### src/rtl/npu_mem_pkg.sv
// ---------------------------------------------------------------------------
// npu_mem_pkg
// Shared memory-subsystem package. This package holds the state encoding for
// the burst drain engine that moves words from a sync FIFO into a
// valid/ready stream.
// ---------------------------------------------------------------------------
package npu_mem_pkg;

  // IDLE : waiting for a full burst, or for a flush of a partial one
  // RUN  : issuing FIFO reads for the latched burst
  // DRAIN: every read is issued; waiting for the last beat to leave
  typedef enum logic [1:0] {
    IDLE  = 2'd0,
    RUN   = 2'd1,
    DRAIN = 2'd2
  } drain_state_e;

endpackage

### src/rtl/stream_skid_buf.sv
// ---------------------------------------------------------------------------
// stream_skid_buf
// Two-entry output buffer for a valid/ready stream. Entries are written by
// push_i and leave in order when the consumer accepts them. The head entry
// does not change while it waits, so the output stays stable under
// back-pressure.
//
// Ports
//   clk, rst_n   clock, asynchronous active-low reset (empties the buffer)
//   push_i       write data_i into the tail this cycle
//   data_i       entry to write
//   ready_i      consumer ready; the head leaves when valid_o & ready_i
//   valid_o      buffer holds at least one entry
//   data_o       head entry
//   count_o      current occupancy, 0..2
// ---------------------------------------------------------------------------
module stream_skid_buf #(
  parameter int WIDTH = 33
) (
  input  logic             clk,
  input  logic             rst_n,
  input  logic             push_i,
  input  logic [WIDTH-1:0] data_i,
  input  logic             ready_i,
  output logic             valid_o,
  output logic [WIDTH-1:0] data_o,
  output logic [1:0]       count_o
);

  logic [WIDTH-1:0] mem_q [2];
  logic             wrPtr_q;
  logic             rdPtr_q;
  logic [1:0]       count_q;
  logic             pop;
  logic             doPush;

  assign valid_o = (count_q != 2'd0);
  assign data_o  = mem_q[rdPtr_q];
  assign count_o = count_q;
  assign pop     = valid_o & ready_i;

  // If the buffer is full, a write is accepted only when a pop frees a slot
  // in the same cycle. The issue logic upstream should never need this, but
  // the guard keeps the buffer contents consistent.
  assign doPush  = push_i & ((count_q != 2'd2) | pop);

  always_ff @(posedge clk or negedge rst_n) begin
    if (!rst_n) begin
      mem_q[0] <= '0;
      mem_q[1] <= '0;
      wrPtr_q  <= 1'b0;
      rdPtr_q  <= 1'b0;
      count_q  <= 2'd0;
    end else begin
      if (doPush) begin
        mem_q[wrPtr_q] <= data_i;
        wrPtr_q        <= ~wrPtr_q;
      end
      if (pop) begin
        rdPtr_q <= ~rdPtr_q;
      end
      case ({doPush, pop})
        2'b10:   count_q <= count_q + 2'd1;
        2'b01:   count_q <= count_q - 2'd1;
        default: count_q <= count_q;
      endcase
    end
  end

endmodule

### src/rtl/fifo_burst_drain.sv
// ---------------------------------------------------------------------------
// fifo_burst_drain
// This block reads bursts of words out of an upstream sync FIFO and sends
// them on a valid/ready stream. A burst normally starts when the FIFO holds
// BURST_LEN words. A flush request drains whatever is left as a shorter
// burst. The final beat of each burst is marked with m_last. The FIFO has a
// one-cycle read latency, and reads are throttled so the returned data always
// fits in a two-entry output buffer.
//
// Ports
//   clk, rst_n     clock, asynchronous active-low reset
//   fifo_rd_en     read strobe to the FIFO
//   fifo_rd_data   FIFO data, valid the cycle after an accepted read
//   fifo_empty     FIFO empty flag
//   fifo_count     FIFO occupancy
//   flush          level request to drain a partial burst
//   m_valid/m_ready/m_data/m_last   output stream
//   busy           high whenever the engine is not IDLE
// ---------------------------------------------------------------------------
module fifo_burst_drain
  import npu_mem_pkg::*;
#(
  parameter int DATA_WIDTH = 32,
  parameter int DEPTH      = 16,
  parameter int BURST_LEN  = 4
) (
  input  logic                       clk,
  input  logic                       rst_n,
  output logic                       fifo_rd_en,
  input  logic [DATA_WIDTH-1:0]      fifo_rd_data,
  input  logic                       fifo_empty,
  input  logic [$clog2(DEPTH):0]     fifo_count,
  input  logic                       flush,
  output logic                       m_valid,
  input  logic                       m_ready,
  output logic [DATA_WIDTH-1:0]      m_data,
  output logic                       m_last,
  output logic                       busy
);

  localparam int             CW        = $clog2(DEPTH) + 1;
  localparam logic [CW-1:0]  BurstLenC = CW'(BURST_LEN);
  localparam logic [CW-1:0]  OneC      = CW'(1);

  drain_state_e    state_q, state_d;
  logic [CW-1:0]   burstLen_q, burstLen_d;
  logic [CW-1:0]   issued_q, issued_d;
  logic            inflight_q;
  logic            inflightLast_q;

  logic            issue;
  logic            issueLast;
  logic            spaceOk;
  logic            pop;
  logic            bufValid;
  logic [1:0]      bufCount;
  logic [DATA_WIDTH:0] bufData;

  assign pop       = bufValid & m_ready;
  assign issueLast = ((issued_q + OneC) == burstLen_q);

  // A new read is allowed only if its data will have a slot when it returns.
  // That means the beats already buffered, plus the read in flight, minus the
  // beat leaving this cycle, must be fewer than two.
  assign spaceOk = ({1'b0, bufCount} + {2'b00, inflight_q}) < (3'd2 + {2'b00, pop});

  always_comb begin
    state_d    = state_q;
    burstLen_d = burstLen_q;
    issued_d   = issued_q;
    issue      = 1'b0;
    case (state_q)
      IDLE: begin
        // The count != 0 guard prevents a zero-length burst if the FIFO
        // flags ever disagree for a cycle.
        if (fifo_count >= BurstLenC) begin
          state_d    = RUN;
          burstLen_d = BurstLenC;
          issued_d   = '0;
        end else if (flush && !fifo_empty && (fifo_count != '0)) begin
          state_d    = RUN;
          burstLen_d = fifo_count;
          issued_d   = '0;
        end
      end
      RUN: begin
        if ((issued_q < burstLen_q) && !fifo_empty && spaceOk) begin
          issue    = 1'b1;
          issued_d = issued_q + OneC;
          if (issueLast) begin
            state_d = DRAIN;
          end
        end
      end
      DRAIN: begin
        if (pop && bufData[DATA_WIDTH]) begin
          state_d = IDLE;
        end
      end
      default: state_d = IDLE;
    endcase
  end

  // Reset clears the in-flight flag, so a read that returns after reset is
  // never pushed into the buffer.
  always_ff @(posedge clk or negedge rst_n) begin
    if (!rst_n) begin
      state_q        <= IDLE;
      burstLen_q     <= '0;
      issued_q       <= '0;
      inflight_q     <= 1'b0;
      inflightLast_q <= 1'b0;
    end else begin
      state_q        <= state_d;
      burstLen_q     <= burstLen_d;
      issued_q       <= issued_d;
      inflight_q     <= issue;
      inflightLast_q <= issue & issueLast;
    end
  end

  // Each buffer entry holds the data word plus its last flag in the MSB.
  stream_skid_buf #(
    .WIDTH (DATA_WIDTH + 1)
  ) u_buf (
    .clk     (clk),
    .rst_n   (rst_n),
    .push_i  (inflight_q),
    .data_i  ({inflightLast_q, fifo_rd_data}),
    .ready_i (m_ready),
    .valid_o (bufValid),
    .data_o  (bufData),
    .count_o (bufCount)
  );

  assign fifo_rd_en = issue;
  assign m_valid    = bufValid;
  assign m_data     = bufData[DATA_WIDTH-1:0];
  assign m_last     = bufValid & bufData[DATA_WIDTH];
  assign busy       = (state_q != IDLE);

endmodule
### config.mk
export PLATFORM = asap7
export DESIGN_NAME = fifo_burst_drain
export DESIGN_NICKNAME = d
export VERILOG_FILES = /design/src/rtl/npu_mem_pkg.sv /design/src/rtl/stream_skid_buf.sv /design/src/rtl/fifo_burst_drain.sv
export SDC_FILE = /design/constraint.sdc
export NUM_CORES = 1
export LEC_CHECK = 0
export ABC_AREA = 0
export BUFFER_PORTS_ARGS = -buffer_cell BUFx4_ASAP7_75t_R
export CAP_MARGIN = 20
export CELL_PAD_IN_SITES_DETAIL_PLACEMENT = 0
export CELL_PAD_IN_SITES_GLOBAL_PLACEMENT = 1
export CORE_UTILIZATION = 30
export CORNER = TC
export CTS_CLUSTER_DIAMETER = 20
export CTS_CLUSTER_SIZE = 14
export DETAILED_ROUTE_END_ITERATION = 16
export GPL_ROUTABILITY_DRIVEN = 0
export PLACE_DENSITY = 0.67
export SETUP_SLACK_MARGIN = 5.0
export SLEW_MARGIN = 0
export SYNTH_ARGS = -nofsm -noshare
export SYNTH_HDL_FRONTEND = slang
export SYNTH_SLANG_ARGS = --single-unit
export TNS_END_PERCENT = 50
### constraint.sdc
# times in ps, capacitances in fF
create_clock -name clk -period 220 [get_ports clk]
set_input_delay 44 -clock clk [delete_from_list [all_inputs] [get_ports clk]]
set_output_delay 44 -clock clk [all_outputs]
set_load 10 [all_outputs]
# Yosys cells after proc, flatten, opt, wreduce, memory -nomap -nowiden
# Index checks and enable logic that the tools add are counted.
word_totals:
  mem_bits_rw: 0
  word_cells: 78
  romBits: 0
  memories: 0
  ff_bits: 84
  latchBits: 0
classes:
  reduce_logical: 17
  shifts: 0
  mul: 0
  n_lt_le_gt_ge: 6
  eq_ne: 10
  addsub: 5
  mux: 21
  n_bitwise: 9
  div: 0
op_table:
  columns: ["cell", "count"]
  rows:
  - ["33-bit two-way mux", 4]
  - ["66-bit bitwise mux", 1]
  - ["33-bit demux with 1-bit select", 1]
  - ["5-bit two-way mux", 5]
  - ["2-bit two-way mux", 5]
  - ["5-bit case mux with 2 select lines", 1]
  - ["2-bit nonzero test", 5]
  - ["2-bit inequality test, second input constant", 4]
  - ["1-bit logical AND", 6]
  - ["2-bit case mux with 3 select lines", 1]
  - ["5-bit by 1-bit adder with 5-bit output, second input constant", 1]
  - ["5-bit == test", 1]
  - ["5-bit by 3-bit >= comparator with 1-bit output, second input constant", 1]
  - ["5-bit less-than comparator", 1]
  - ["5-bit nonzero test", 1]
  - ["1-bit AND", 4]
  - ["2-bit by 1-bit == test with 1-bit output, second input constant", 2]
  - ["2-bit == test, second input constant", 2]
  - ["2-bit >= comparator, second input constant", 2]
  - ["1-bit NOT with 2-bit output", 2]
  - ["2-bit case mux with 2 select lines", 1]
  - ["4-bit AND reduction", 1]
  - ["2-bit by 1-bit adder with 3-bit output", 1]
  - ["2-bit by 1-bit adder with 3-bit output, first input constant", 1]
  - ["12 further kinds", 14]

# Longest topological paths before layout
# Gate-level depths: netlist (run 1).
depth:
  ltp_word: 8
  depth_mapped: 8

# Modules after synthesis
# From an unflattened synthesis (run 1), not the netlist that was laid out.
hier_totals:
  hier_cells: 432
  hier_area_um2: 62.607
by_module_without_submodules:
  columns: ["module", "instances", "area_per_inst_um2", "cells_each", "seq_area_each_um2"]
  rows:
  - ["stream_skid_buf", 1, 51.497, 351, 26.536]
  - ["fifo_burst_drain", 1, 11.110, 81, 4.549]

# Worst setup path after synthesis (run 1)
# No wires, ideal clock.
synth_path:
  path_type: "flip-flop to flip-flop"
  start: "register u_buf.count_q[1], in the netlist u_buf.count_o[1]"
  end: "register state_q[1]"
  required_ps: 201.2
  path_buffers: 2
  setup_time_ps: 18.8
  path_stages_with_launch: 7
  setup_slack_ps: -48.0
  t_arrival_ps: 249.2
  period_less_slack_ps: 268.0
  path_cell_list: "DFFASRHQNx1 > BUFx3 > NAND2x1 > OA211x2 > BUFx2 > AOI21x1 > AO21x2"
synth_via:
  elab_chain_cells: 7
  word_cells_on_any_way: 10
  classes_between: "add/sub: 2; order compare: 1; eq/ne: 2; bitwise: 1; reduce/logical: 4"
synth_lines:
  columns: ["item", "line_no", "text"]
  rows:
  - ["start, declared", "stream_skid_buf.sv:33", "logic [1:0] count_q;"]
  - ["start signal, assigned", "stream_skid_buf.sv:63", "2'b10: count_q <= count_q + 2'd1;"]
  - ["start signal, assigned", "stream_skid_buf.sv:64", "2'b01: count_q <= count_q - 2'd1;"]
  - ["start signal, assigned", "stream_skid_buf.sv:65", "default: count_q <= count_q;"]
  - ["2-bit nonzero test (*)", "stream_skid_buf.sv:37", "assign valid_o = (count_q != 2'd0);"]
  - ["via m_valid", "fifo_burst_drain.sv:34", "output logic m_valid,"]
  - ["1-bit AND (*)", "fifo_burst_drain.sv:59", "assign pop = bufValid & m_ready;"]
  - ["2-bit by 1-bit adder with 3-bit output", "fifo_burst_drain.sv:65", "assign spaceOk = ({1'b0, bufCount} + {2'b00, inflight_q}) < (3'd2 + {2'b00, pop});"]
  - ["3-bit less-than comparator", "fifo_burst_drain.sv:65", null]
  - ["1-bit logical AND", "fifo_burst_drain.sv:87", "if ((issued_q < burstLen_q) && !fifo_empty && spaceOk) begin"]
  - ["2-bit inequality test (no source line)", null, null]
  - ["4-bit AND reduction (no source line) (*)", null, null]
  - ["end signal, assigned", "fifo_burst_drain.sv:114", "state_q <= state_d;"]
  - ["end, declared", "fifo_burst_drain.sv:45", "drain_state_e state_q, state_d;"]
# The timed path passes the listed nets; every way through them passes the cells marked *.
# A chain may end at the register's enable or synchronous reset.

# Worst setup path in the final report (run 1)
layout_path:
  start: "register inflight_q"
  end: "output port fifo_rd_en"
layout_via:
  elab_chain_cells: 5
layout_lines:
  columns: ["item", "line_no", "text"]
  rows:
  - ["start, declared", "fifo_burst_drain.sv:48", "logic inflight_q;"]
  - ["start signal, assigned", "fifo_burst_drain.sv:117", "inflight_q <= issue;"]
  - ["2-bit by 1-bit adder with 3-bit output", "fifo_burst_drain.sv:65", null]
  - ["3-bit less-than comparator", "fifo_burst_drain.sv:65", null]
  - ["1-bit logical AND", "fifo_burst_drain.sv:87", null]
  - ["1-bit two-way mux", "fifo_burst_drain.sv:87", null]
  - ["1-bit two-way mux", "fifo_burst_drain.sv:72", "case (state_q)"]
  - ["end, declared", "fifo_burst_drain.sv:29", "output logic fifo_rd_en,"]
# No other way between the ends.

==> results of run 1 <==
==> cells in the final DEF (no fill, tap or decap), types with 2 or more instances in the layout <==
cell type	netlist	routed
OA211x2	2	2
DFFASRHQNx1	82	82
INVx1	48	46
AND3x1	9	8
OR2x2	5	4
OA21x2	39	39
TIEHIx1	1	82
OR3x1	7	7
AOI21x1	3	3
BUFx8	0	3
BUFx2	12	2
BUFx12f	0	15
BUFx4	0	50
NOR2x2	3	27
INVx2	0	2
NAND2x1	38	7
AND2x2	33	32
XNOR2x2	3	3
AO21x1	43	42
AO21x2	28	29
BUFx6f	5	59
NOR2x1	39	15
NAND2x2	0	31
BUFx3	12	38
OAI21x1	6	6
==> sequential cells by signal (all words and copies together), names as in the netlist <==
signal / cells
inflightLast_q: 1
u_buf.count_o: 2
u_buf.rdPtr_q: 1
state_q: 2
burstLen_q: 3
u_buf.mem_q: 66
issued_q: 5
inflight_q: 1
u_buf.wrPtr_q: 1
==> per-layer routing <==
layer  up-vias  part of all wire  track usage
M3         182              0.49        0.132
M4          44             0.076       0.0221
M7           -                 0            0
M2        2521              0.40        0.144
M5           0             0.038       0.0187
M1        1723                 -            -
M6           0                 0            0
==> worst paths after layout <==
| check | startpoint | to | slack (ps) | cells after the start |
|---|---|---|---|---|
| setup / recovery | inflight_q | fifo_rd_en | -87 | 5 |
| hold / removal | fifo_rd_data[3] | u_buf.mem_q[36] | 6 | 2 |
| setup reg to reg | u_buf.count_o[1] | u_buf.mem_q[60] | -61 | 9 |
| hold reg to reg | inflightLast_q | u_buf.mem_q[65] | 61 | 1 |
| max in group asynchronous | rst_n | u_buf.mem_q[26] | 133 | 3 |
| min in group asynchronous | rst_n | u_buf.mem_q[47] | 8 | 2 |
==> kinds of logic (layout without fill, tap and decap cells) <==
logic type | Yosys count | count (layout) | synth area share
AOI/OAI and AO/OA | 126 | 126 | 0.204
xor gates and xnor gates | 5 | 5 | 0.0132
buffers and inverters | 77 | 217 | 0.0769
DFF | 82 | 82 | 0.503
other | 1 | 82 | 0.000708
and+or+nand+nor | 138 | 138 | 0.202
==> final cells by class <==
type,instances,area (um^2),share of cell area
clock buffers,14,1.72,0.0189
clock inverters,1,0.0729,0.000801
inverters,48,2.13,0.0234
multi-input cells,269,29.3,0.322
flip-flops and latches,82,31.1,0.341
well taps,104,3.03,0.0333
tie cells,82,3.59,0.0394
repair buffers,154,20.1,0.221
==> per-stage QoR <==
stage	worst slack, ps	TNS, ps
after global placement	-40.4	-2879
final	-86.9	-6231
after floorplan	-26.5	-1224
after detailed placement	-45.3	-3074
after CTS	-89.9	-6269
after global routing	-98.8	-7143
==> repair_timing <==
action                                 in CTS  in global routing
hold buffers                                1                  0
pin swaps                                   9                 21
setup endpoints to repair                 112                112
resized for setup                         129                 31
endpoints found under the hold margin      32                  0
cloned                                      5                  1
setup buffers                              10                  4
==> power by group through the flow <==
stage	logic (mW)	clock network, mW	registers, mW
floorplan	0.573	0	0.388
global placement	0.796	0	0.388
detailed placement	0.798	0	0.388
CTS	0.934	0.295	0.382
global route	0.972	0.310	0.384
finish	0.944	0.288	0.383
==> results.cfg, run 1 <==
[synth]
netlist_area_um2 = 61.8
yosysMostFrequentCell = DFFASRHQNx1
yosys-top-cells-area = DFFASRHQNx1 (50%), OA21x2 (6.4%), AO21x1 (6.1%)
yosys_register_bits = 82
synthCells = 429
yosysTopAreaCellShare = 0.503
yosys-top-cells-count = DFFASRHQNx1 (82), INVx1 (48), AO21x1 (43)
synth_cell_types = 29
synth-seq-area-share = 0.503
synth_top_area_cell = DFFASRHQNx1
yosys_warnings = 1
synthFlopType = DFFASRHQNx1
synth.avg_cell_area_um2 = 0.144
async_flop_share = 1.00

[finish]
finalNetCount = 688
finalInstanceArea_um2 = 91.1
stdcell_count = 754
nFillCells = 989
syn_to_final_growth_pct = 47.4
antenna_cells_inserted = 0
drive_above_1_share = 0.532
finish.utilization = 0.453

[power]
p_int_uw = 929
switchingPower_uw = 685
ir_drop_uv = 6590
pwr-share-comb = 0.584
p_clk_frac = 0.178
power_per_cell_area_nw_per_um2 = 17700
pwr-share-seq = 0.237
p_leak_nw = 85.9
finalPower_mw = 1.61
netSwitchingFraction = 0.424

[worst_setup_path]
cp_cell_sequence = NOR2x2 -> OAI21x1 -> AND3x1 -> AND3x2 -> BUFx6f
cp_num_buf_inv = 1
cp.arrival_ps = 263
end_kind = output pin
worstPathMaxFanout = 3
cp_top_family = simple AND/OR/NAND/NOR gates
critPathRequiredTime_ps = 176
start_kind = register
slowest_stage = DFFASRHQNx1
crit_type = reg2out
slowest_delay_ps = 74

[cts]
cts_sinks = 82
htree_num_levels = 3
cts-root-buf = BUFx4
cts_buffers = 9
cts.path.max_buffers = 2
cts_tree = done
clkTransAtPathRegs_ps = 24
insertion_delay_ps = 63

[grt]
grt_overflow_total = 0
grt_pass1_wl_mm = 2.19
first_global_vias = 4473
grt_use_total = 0.0649
grt_max_degree = 37

[drt]
wl_m2_um = 546
routed_wl_mm = 1.37
drt_iter0_drc = 63
m3_length_um = 665
drc_errors = 0
wl_per_cell_um = 1.81
num_vias = 4470
vias_per_cell = 5.93
drtPass1Iterations = 2
m4_length_um = 104
detail-route-antenna-nets = 0

[floorplanning]
die_y_um = 16.4
coreArea_um2 = 201
num_io_pins = 78
die_area_um2 = 267
start_util = 0.308
num_rows = 52
fp.dieW_um = 16.4

[sta]
relSlewSlack = 0.676
grt_setup_unrepaired = true
fin_ws_ps = -86.9
fin_hold_ws_ps = 6.48
worstMarginPinSlew_ps = 104
min_period_ps = 307
final.period_utilization = 1.40
fin_skew_ps = 3.74
setup-violations-final = 110
finalMaxSlewViolations = 0
fmax_ghz = 3.26
hold_viol_final = 0

[flow_run]
maxCapViolations = 0

[placement]
port_buffers = 77
dp.cells = 720
place_area_um2 = 81.1
dp_hpwl_um = 945

[run_status]
status = finished with violations
failed_checks = negative setup slack

[min_path]
hp-class = in2reg
(Power assumes the default switching activity.)
==> inputs of run 2 (changes only) <==
--- a/config.mk
+++ b/config.mk
@@ -7,16 +7,14 @@
 export LEC_CHECK = 0
 export ABC_AREA = 0
 export BUFFER_PORTS_ARGS = -buffer_cell BUFx4_ASAP7_75t_R
-export CAP_MARGIN = 20
-export CELL_PAD_IN_SITES_DETAIL_PLACEMENT = 0
-export CELL_PAD_IN_SITES_GLOBAL_PLACEMENT = 1
 export CORE_UTILIZATION = 30
 export CORNER = TC
 export CTS_CLUSTER_DIAMETER = 20
 export CTS_CLUSTER_SIZE = 14
 export DETAILED_ROUTE_END_ITERATION = 16
 export GPL_ROUTABILITY_DRIVEN = 0
-export PLACE_DENSITY = 0.67
+export MAX_ROUTING_LAYER = M5
+export PLACE_DENSITY = 0.58
 export SETUP_SLACK_MARGIN = 5.0
 export SLEW_MARGIN = 0
 export SYNTH_ARGS = -nofsm -noshare
==> run 2 against run 1 <==
Net effect:
- the run still ends with negative setup slack unresolved
- hold slack got worse by 5.1 ps
- worst setup slack got worse by 8.2 ps
- wire length is 4.0% higher
- non-clock buffer count up 12
- sequential power barely moved
- combinational power up 3.7%
- largest cell class unchanged
==> results.cfg, run 2 (synthesis gave the netlist of run 1 again) <==
[finish]
multiInputGateArea_um2 = 28.9
nFillCells = 992
regArea_um2 = 31.1
finalInstanceArea_um2 = 91.2
finalNetCount = 700
top_regs = u_buf.mem_q x66, issued_q x5, burstLen_q x3
finish.utilization = 0.454
antenna_cells_inserted = 0
largest_reg_flops = 66
layout_common_cells = DFFASRHQNx1 (82), TIEHIx1 (82), BUFx6f (57)
drive_above_1_share = 0.529
syn_to_final_growth_pct = 47.5
regMostFlops = u_buf.mem_q

[floorplanning]
coreArea_um2 = 201
num_rows = 52
die_y_um = 16.4
num_io_pins = 78
start_util = 0.308
die_area_um2 = 267
fp.dieW_um = 16.4

[cts]
cts_tree = done
cts_sinks = 82
cts_buffers = 9
cts-root-buf = BUFx4
clkTransAtPathRegs_ps = 26
insertion_delay_ps = 65
htree_num_levels = 3
cts.path.max_buffers = 2

[grt]
grt_use_total = 0.0840
grt_pass1_wl_mm = 2.19
use_m3 = 0.129
first_global_vias = 4477
use_m2 = 0.145
grt_overflow_total = 0
m4_usage = 0.0249
grt_busiest_layer = M2
grt_max_degree = 29

[sta]
worstMarginPinSlew_ps = 81.8
hold_viol_final = 0
grt_setup_unrepaired = true
min_period_ps = 315
fmax_ghz = 3.17
relSlewSlack = 0.744
setup-violations-final = 111
fin_skew_ps = 4.78
finalMaxSlewViolations = 0
fin_ws_ps = -95.1
final.period_utilization = 1.43

[power]
p_leak_nw = 85.7
switchingPower_uw = 710
netSwitchingFraction = 0.439
p_clk_frac = 0.157
power_per_cell_area_nw_per_um2 = 17700
pwr-share-seq = 0.237
ir_drop_uv = 7530
pwr-share-comb = 0.606
p_int_uw = 906

[drt]
num_vias = 4536
drt_iter0_drc = 72
wl_per_cell_um = 1.86
detail-route-antenna-nets = 0
drc_errors = 0
routed_wl_mm = 1.42
vias_per_cell = 5.92
drtPass1Iterations = 2

[placement]
place_area_um2 = 80.2
port_buffers = 77
dp_hpwl_um = 963

[worst_setup_path]
crit_type = reg2out
cp.arrival_ps = 271
slowest_stage = DFFASRHQNx1
start_kind = register
worstPathMaxFanout = 4
r2r_cells = 9
cp_cell_sequence = NOR2x2 -> OAI21x1 -> AND3x1 -> AND3x1 -> BUFx6f
end_kind = output pin
crit_path_start = u_buf.count_o[0]
crit_top_cell = AND3x1
slowest_delay_ps = 79
r2r_start = u_buf.count_o[1]
reg2reg_to = u_buf.mem_q[42]
ff2ff_setup_slack_ps = -58
critPathRequiredTime_ps = 176

[run_status]
status = finished with violations
failed_checks = negative setup slack

[min_path]
hp-class = in2async

[flow_run]
maxCapViolations = 0
[run 2: cell count changes in the layout (fill, tap and decap cells not counted), moves of 2 or more]
cell / before / now
NOR2x1: 15 / 24
NOR2x2: 27 / 18
BUFx3: 38 / 46
BUFx4f: 0 / 4
BUFx2: 2 / 5
INVx4: 0 / 3
NAND2x1: 7 / 4
NAND2x2: 31 / 34
BUFx6f: 59 / 57
BUFx8: 3 / 1
[run 2: layout make-up]
cell class / instances / area share
clock buffer: 11 / 0.0128
tap: 104 / 0.0333
clock inverter: 4 / 0.00368
timing repair buffer: 166 / 0.230
tie: 82 / 0.0393
multi-input combinational: 269 / 0.317
inverter: 48 / 0.0233
sequential: 82 / 0.341
[run 2: how the worst max path moves through the flow]
stage / end / depth (start not counted) / slack (ps)
2_1_floorplan: issued_q[2] / 8 / -27
3_3_place_gp: u_buf.mem_q[31] / 6 / -32
3_5_place_dp: u_buf.mem_q[30] / 6 / -36
4_1_cts: fifo_rd_en / 5 / -99
5_1_grt: fifo_rd_en / 5 / -109
6_report: fifo_rd_en / 5 / -95
[run 2: power groups by stage]
stage	logic [mW]	registers (mW)	clock network, mW
2_1_floorplan	0.573	0.388	0
5_1_grt	1.01	0.383	0.274
6_report	0.979	0.382	0.254
3_3_place_gp	0.769	0.387	0
4_1_cts	0.942	0.380	0.261
3_5_place_dp	0.771	0.387	0
[run 2: what timing repair did]
action / 4_1_cts / 5_1_grt
hold buffers: 1 / 2
cloned: 11 / 5
gates resized for setup: 109 / 55
setup buffers: 5 / 13
pin swaps: 23 / 14
hold endpoints to repair: 24 / 2
setup endpoints to repair: 111 / 113
[run 2: stage by stage]
stage	setup WS (ps)	total power, mW	std cells	TNS (ps)	hold slack (ps)
6_report	-95.1	1.62	766	-6630	1.39
5_1_grt	-109	1.66	766	-7678	-0.244
4_1_cts	-99.4	1.58	747	-6405	1.92
2_1_floorplan	-26.5	0.962	510	-1224	22.8
3_5_place_dp	-36.2	1.16	715	-2766	61.3
3_3_place_gp	-32.3	1.16	715	-2554	60.9
[run 2: critical path: cells and delay by family, from the launching register on]
family                 cells  cell delay, ps
and+or+nand+nor            3              80
DFF                        1              79
buffers and inverters      1              25
AOI/OAI and AO/OA          1              18
[run 2: routing by layer]
metal / vias up / routed length [um]
M1: 1747 / -
M2: 2535 / 561
M3: 207 / 699
M4: 47 / 115
M5: 0 / 47
M6: 0 / 0
M7: - / 0
==> inputs of run 3 (changes only) <==
--- a/config.mk
+++ b/config.mk
@@ -16,6 +16,7 @@
 export MAX_ROUTING_LAYER = M5
 export PLACE_DENSITY = 0.58
 export SETUP_SLACK_MARGIN = 5.0
+export SKIP_CTS_REPAIR_TIMING = 1
 export SLEW_MARGIN = 0
 export SYNTH_ARGS = -nofsm -noshare
 export SYNTH_HDL_FRONTEND = slang
==> run 3 against run 2 <==
Net effect:
- the flow still finishes with violations (negative setup slack)
- worst setup slack got worse by 1.9 ps
- flip-flop and latch count did not move
- non-clock buffer count fell by 20
- global-route usage fell by 0.59 points
- final cell count fell by 2.6%
- clock skew rose by 0.13 ps
- clock power barely moved
- register-to-register slack barely moved
- sequential share of layout area rose by 2.0 points
- hold slack got worse by 0.12 ps
- utilization fell by 2.5 points
- wire length fell by 8.6%
==> results.cfg, run 3 (synthesis gave the netlist of run 1 again) <==
[run_status]
status = finished with violations
failed_checks = negative setup slack

[worst_setup_path]
slowest_delay_ps = 76
start_kind = register
cp_top_family = buffers and inverters
crit_type = reg2out
cp_num_buf_inv = 4
end_kind = output pin
cp.arrival_ps = 273
crit_top_cell = BUFx6f
worstPathMaxFanout = 5
critPathRequiredTime_ps = 176
slowest_stage = DFFASRHQNx1
cp_cell_sequence = BUFx6f -> BUFx6f -> BUFx12f -> NAND2x2 -> OA21x2 -> BUFx6f

[cts]
cts-root-buf = BUFx4
cts_buffers = 9
cts.path.max_buffers = 2
insertion_delay_ps = 65
cts_tree = done
htree_num_levels = 3
clkTransAtPathRegs_ps = 25
cts_sinks = 82

[finish]
finalInstanceArea_um2 = 86.1
largest_reg_flops = 66
drive_above_1_share = 0.483
antenna_cells_inserted = 0
syn_to_final_growth_pct = 39.3
layout_common_cells = DFFASRHQNx1 (82), TIEHIx1 (82), BUFx4 (51)
nFillCells = 1004
finish.utilization = 0.428
multiInputGateArea_um2 = 27.7
finalNetCount = 680
regMostFlops = u_buf.mem_q
top_regs = u_buf.mem_q x66, issued_q x5, burstLen_q x3
regArea_um2 = 31.1

[sta]
worstMarginPinSlew_ps = 83.7
fin_hold_ws_ps = 1.27
setup-violations-final = 110
min_period_ps = 317
fin_skew_ps = 4.92
fmax_ghz = 3.15
grt_setup_unrepaired = true
finalMaxSlewViolations = 0
fin_ws_ps = -97.0
final.period_utilization = 1.44
relSlewSlack = 0.738
hold_viol_final = 0

[grt]
grt_pass1_wl_mm = 2.06
grt_use_total = 0.0782
grt_overflow_total = 0
grt_max_degree = 29
first_global_vias = 4295

[power]
ir_drop_uv = 6460
p_leak_nw = 73.6
power_per_cell_area_nw_per_um2 = 18300

[floorplanning]
start_util = 0.308
num_io_pins = 78
num_rows = 52
die_y_um = 16.4
coreArea_um2 = 201
fp.dieW_um = 16.4
die_area_um2 = 267

[flow_run]
maxCapViolations = 0

[drt]
drtPass1Iterations = 2
wl_per_cell_um = 1.74
drc_errors = 0
vias_per_cell = 5.84
drt_iter0_drc = 63
num_vias = 4359
routed_wl_mm = 1.30
detail-route-antenna-nets = 0

[placement]
port_buffers = 77
place_area_um2 = 80.2
dp_hpwl_um = 963

[min_path]
hp-class = in2async
==> run 3: path summary, 6_finish.rpt <==
kind | from | end | slack (ps) | cells after the start
worst max-delay path | u_buf.rdPtr_q | m_data[19] | -97 | 6
worst min-delay path | rst_n | u_buf.mem_q[18] | 1 | 2
worst max register to register | u_buf.count_o[1] | u_buf.mem_q[34] | -59 | 7
worst min register to register | inflightLast_q | u_buf.mem_q[65] | 56 | 1
max in group asynchronous | rst_n | u_buf.mem_q[3] | 141 | 3
min in group clk | fifo_rd_data[3] | u_buf.mem_q[36] | 7 | 2
==> run 3: metrics by stage <==
stage | total power, mW | setup WS [ps] | TNS, ps | std cells
2_1_floorplan | 0.962 | -26.5 | -1224 | 510
3_3_place_gp | 1.16 | -32.3 | -2554 | 715
3_5_place_dp | 1.16 | -36.2 | -2766 | 715
4_1_cts | 1.41 | -110 | -5829 | 730
5_1_grt | 1.63 | -108 | -7938 | 746
6_report | 1.58 | -97.0 | -6760 | 746
==> run 3: layout make-up <==
class / instances / area share
clock inverters: 4 / 0.00390
clock buffers: 11 / 0.0136
flip-flops and latches: 82 / 0.361
well taps: 104 / 0.0352
inverters: 48 / 0.0247
multi-input cells: 269 / 0.322
tie cells: 82 / 0.0417
repair buffers: 146 / 0.198
==> run 3: worst reg2reg max path: stages, from the launching register on <==
cell and delay (ps):
DFFASRHQNx1 73, BUFx3 29, NOR2x2 11, AO21x1 43, NOR2x2 29, BUFx6f 30, NOR2x1 28, AO21x1 19
==> run 3: routing by layer <==
layer	wire length (um)	GRT usage	part of all wire	up-vias
M6	0	-	0	0
M2	518	0.133	0.40	2417
M7	0	-	0	-
M1	-	-	-	1707
M5	41	0.0153	0.032	0
M4	106	0.0261	0.081	49
M3	635	0.119	0.49	186
==> run 3: power breakdown <==
part / switching (mW) / internal, mW
sequential: 0.0170 / 0.363
combinational: 0.526 / 0.419
clock: 0.151 / 0.102
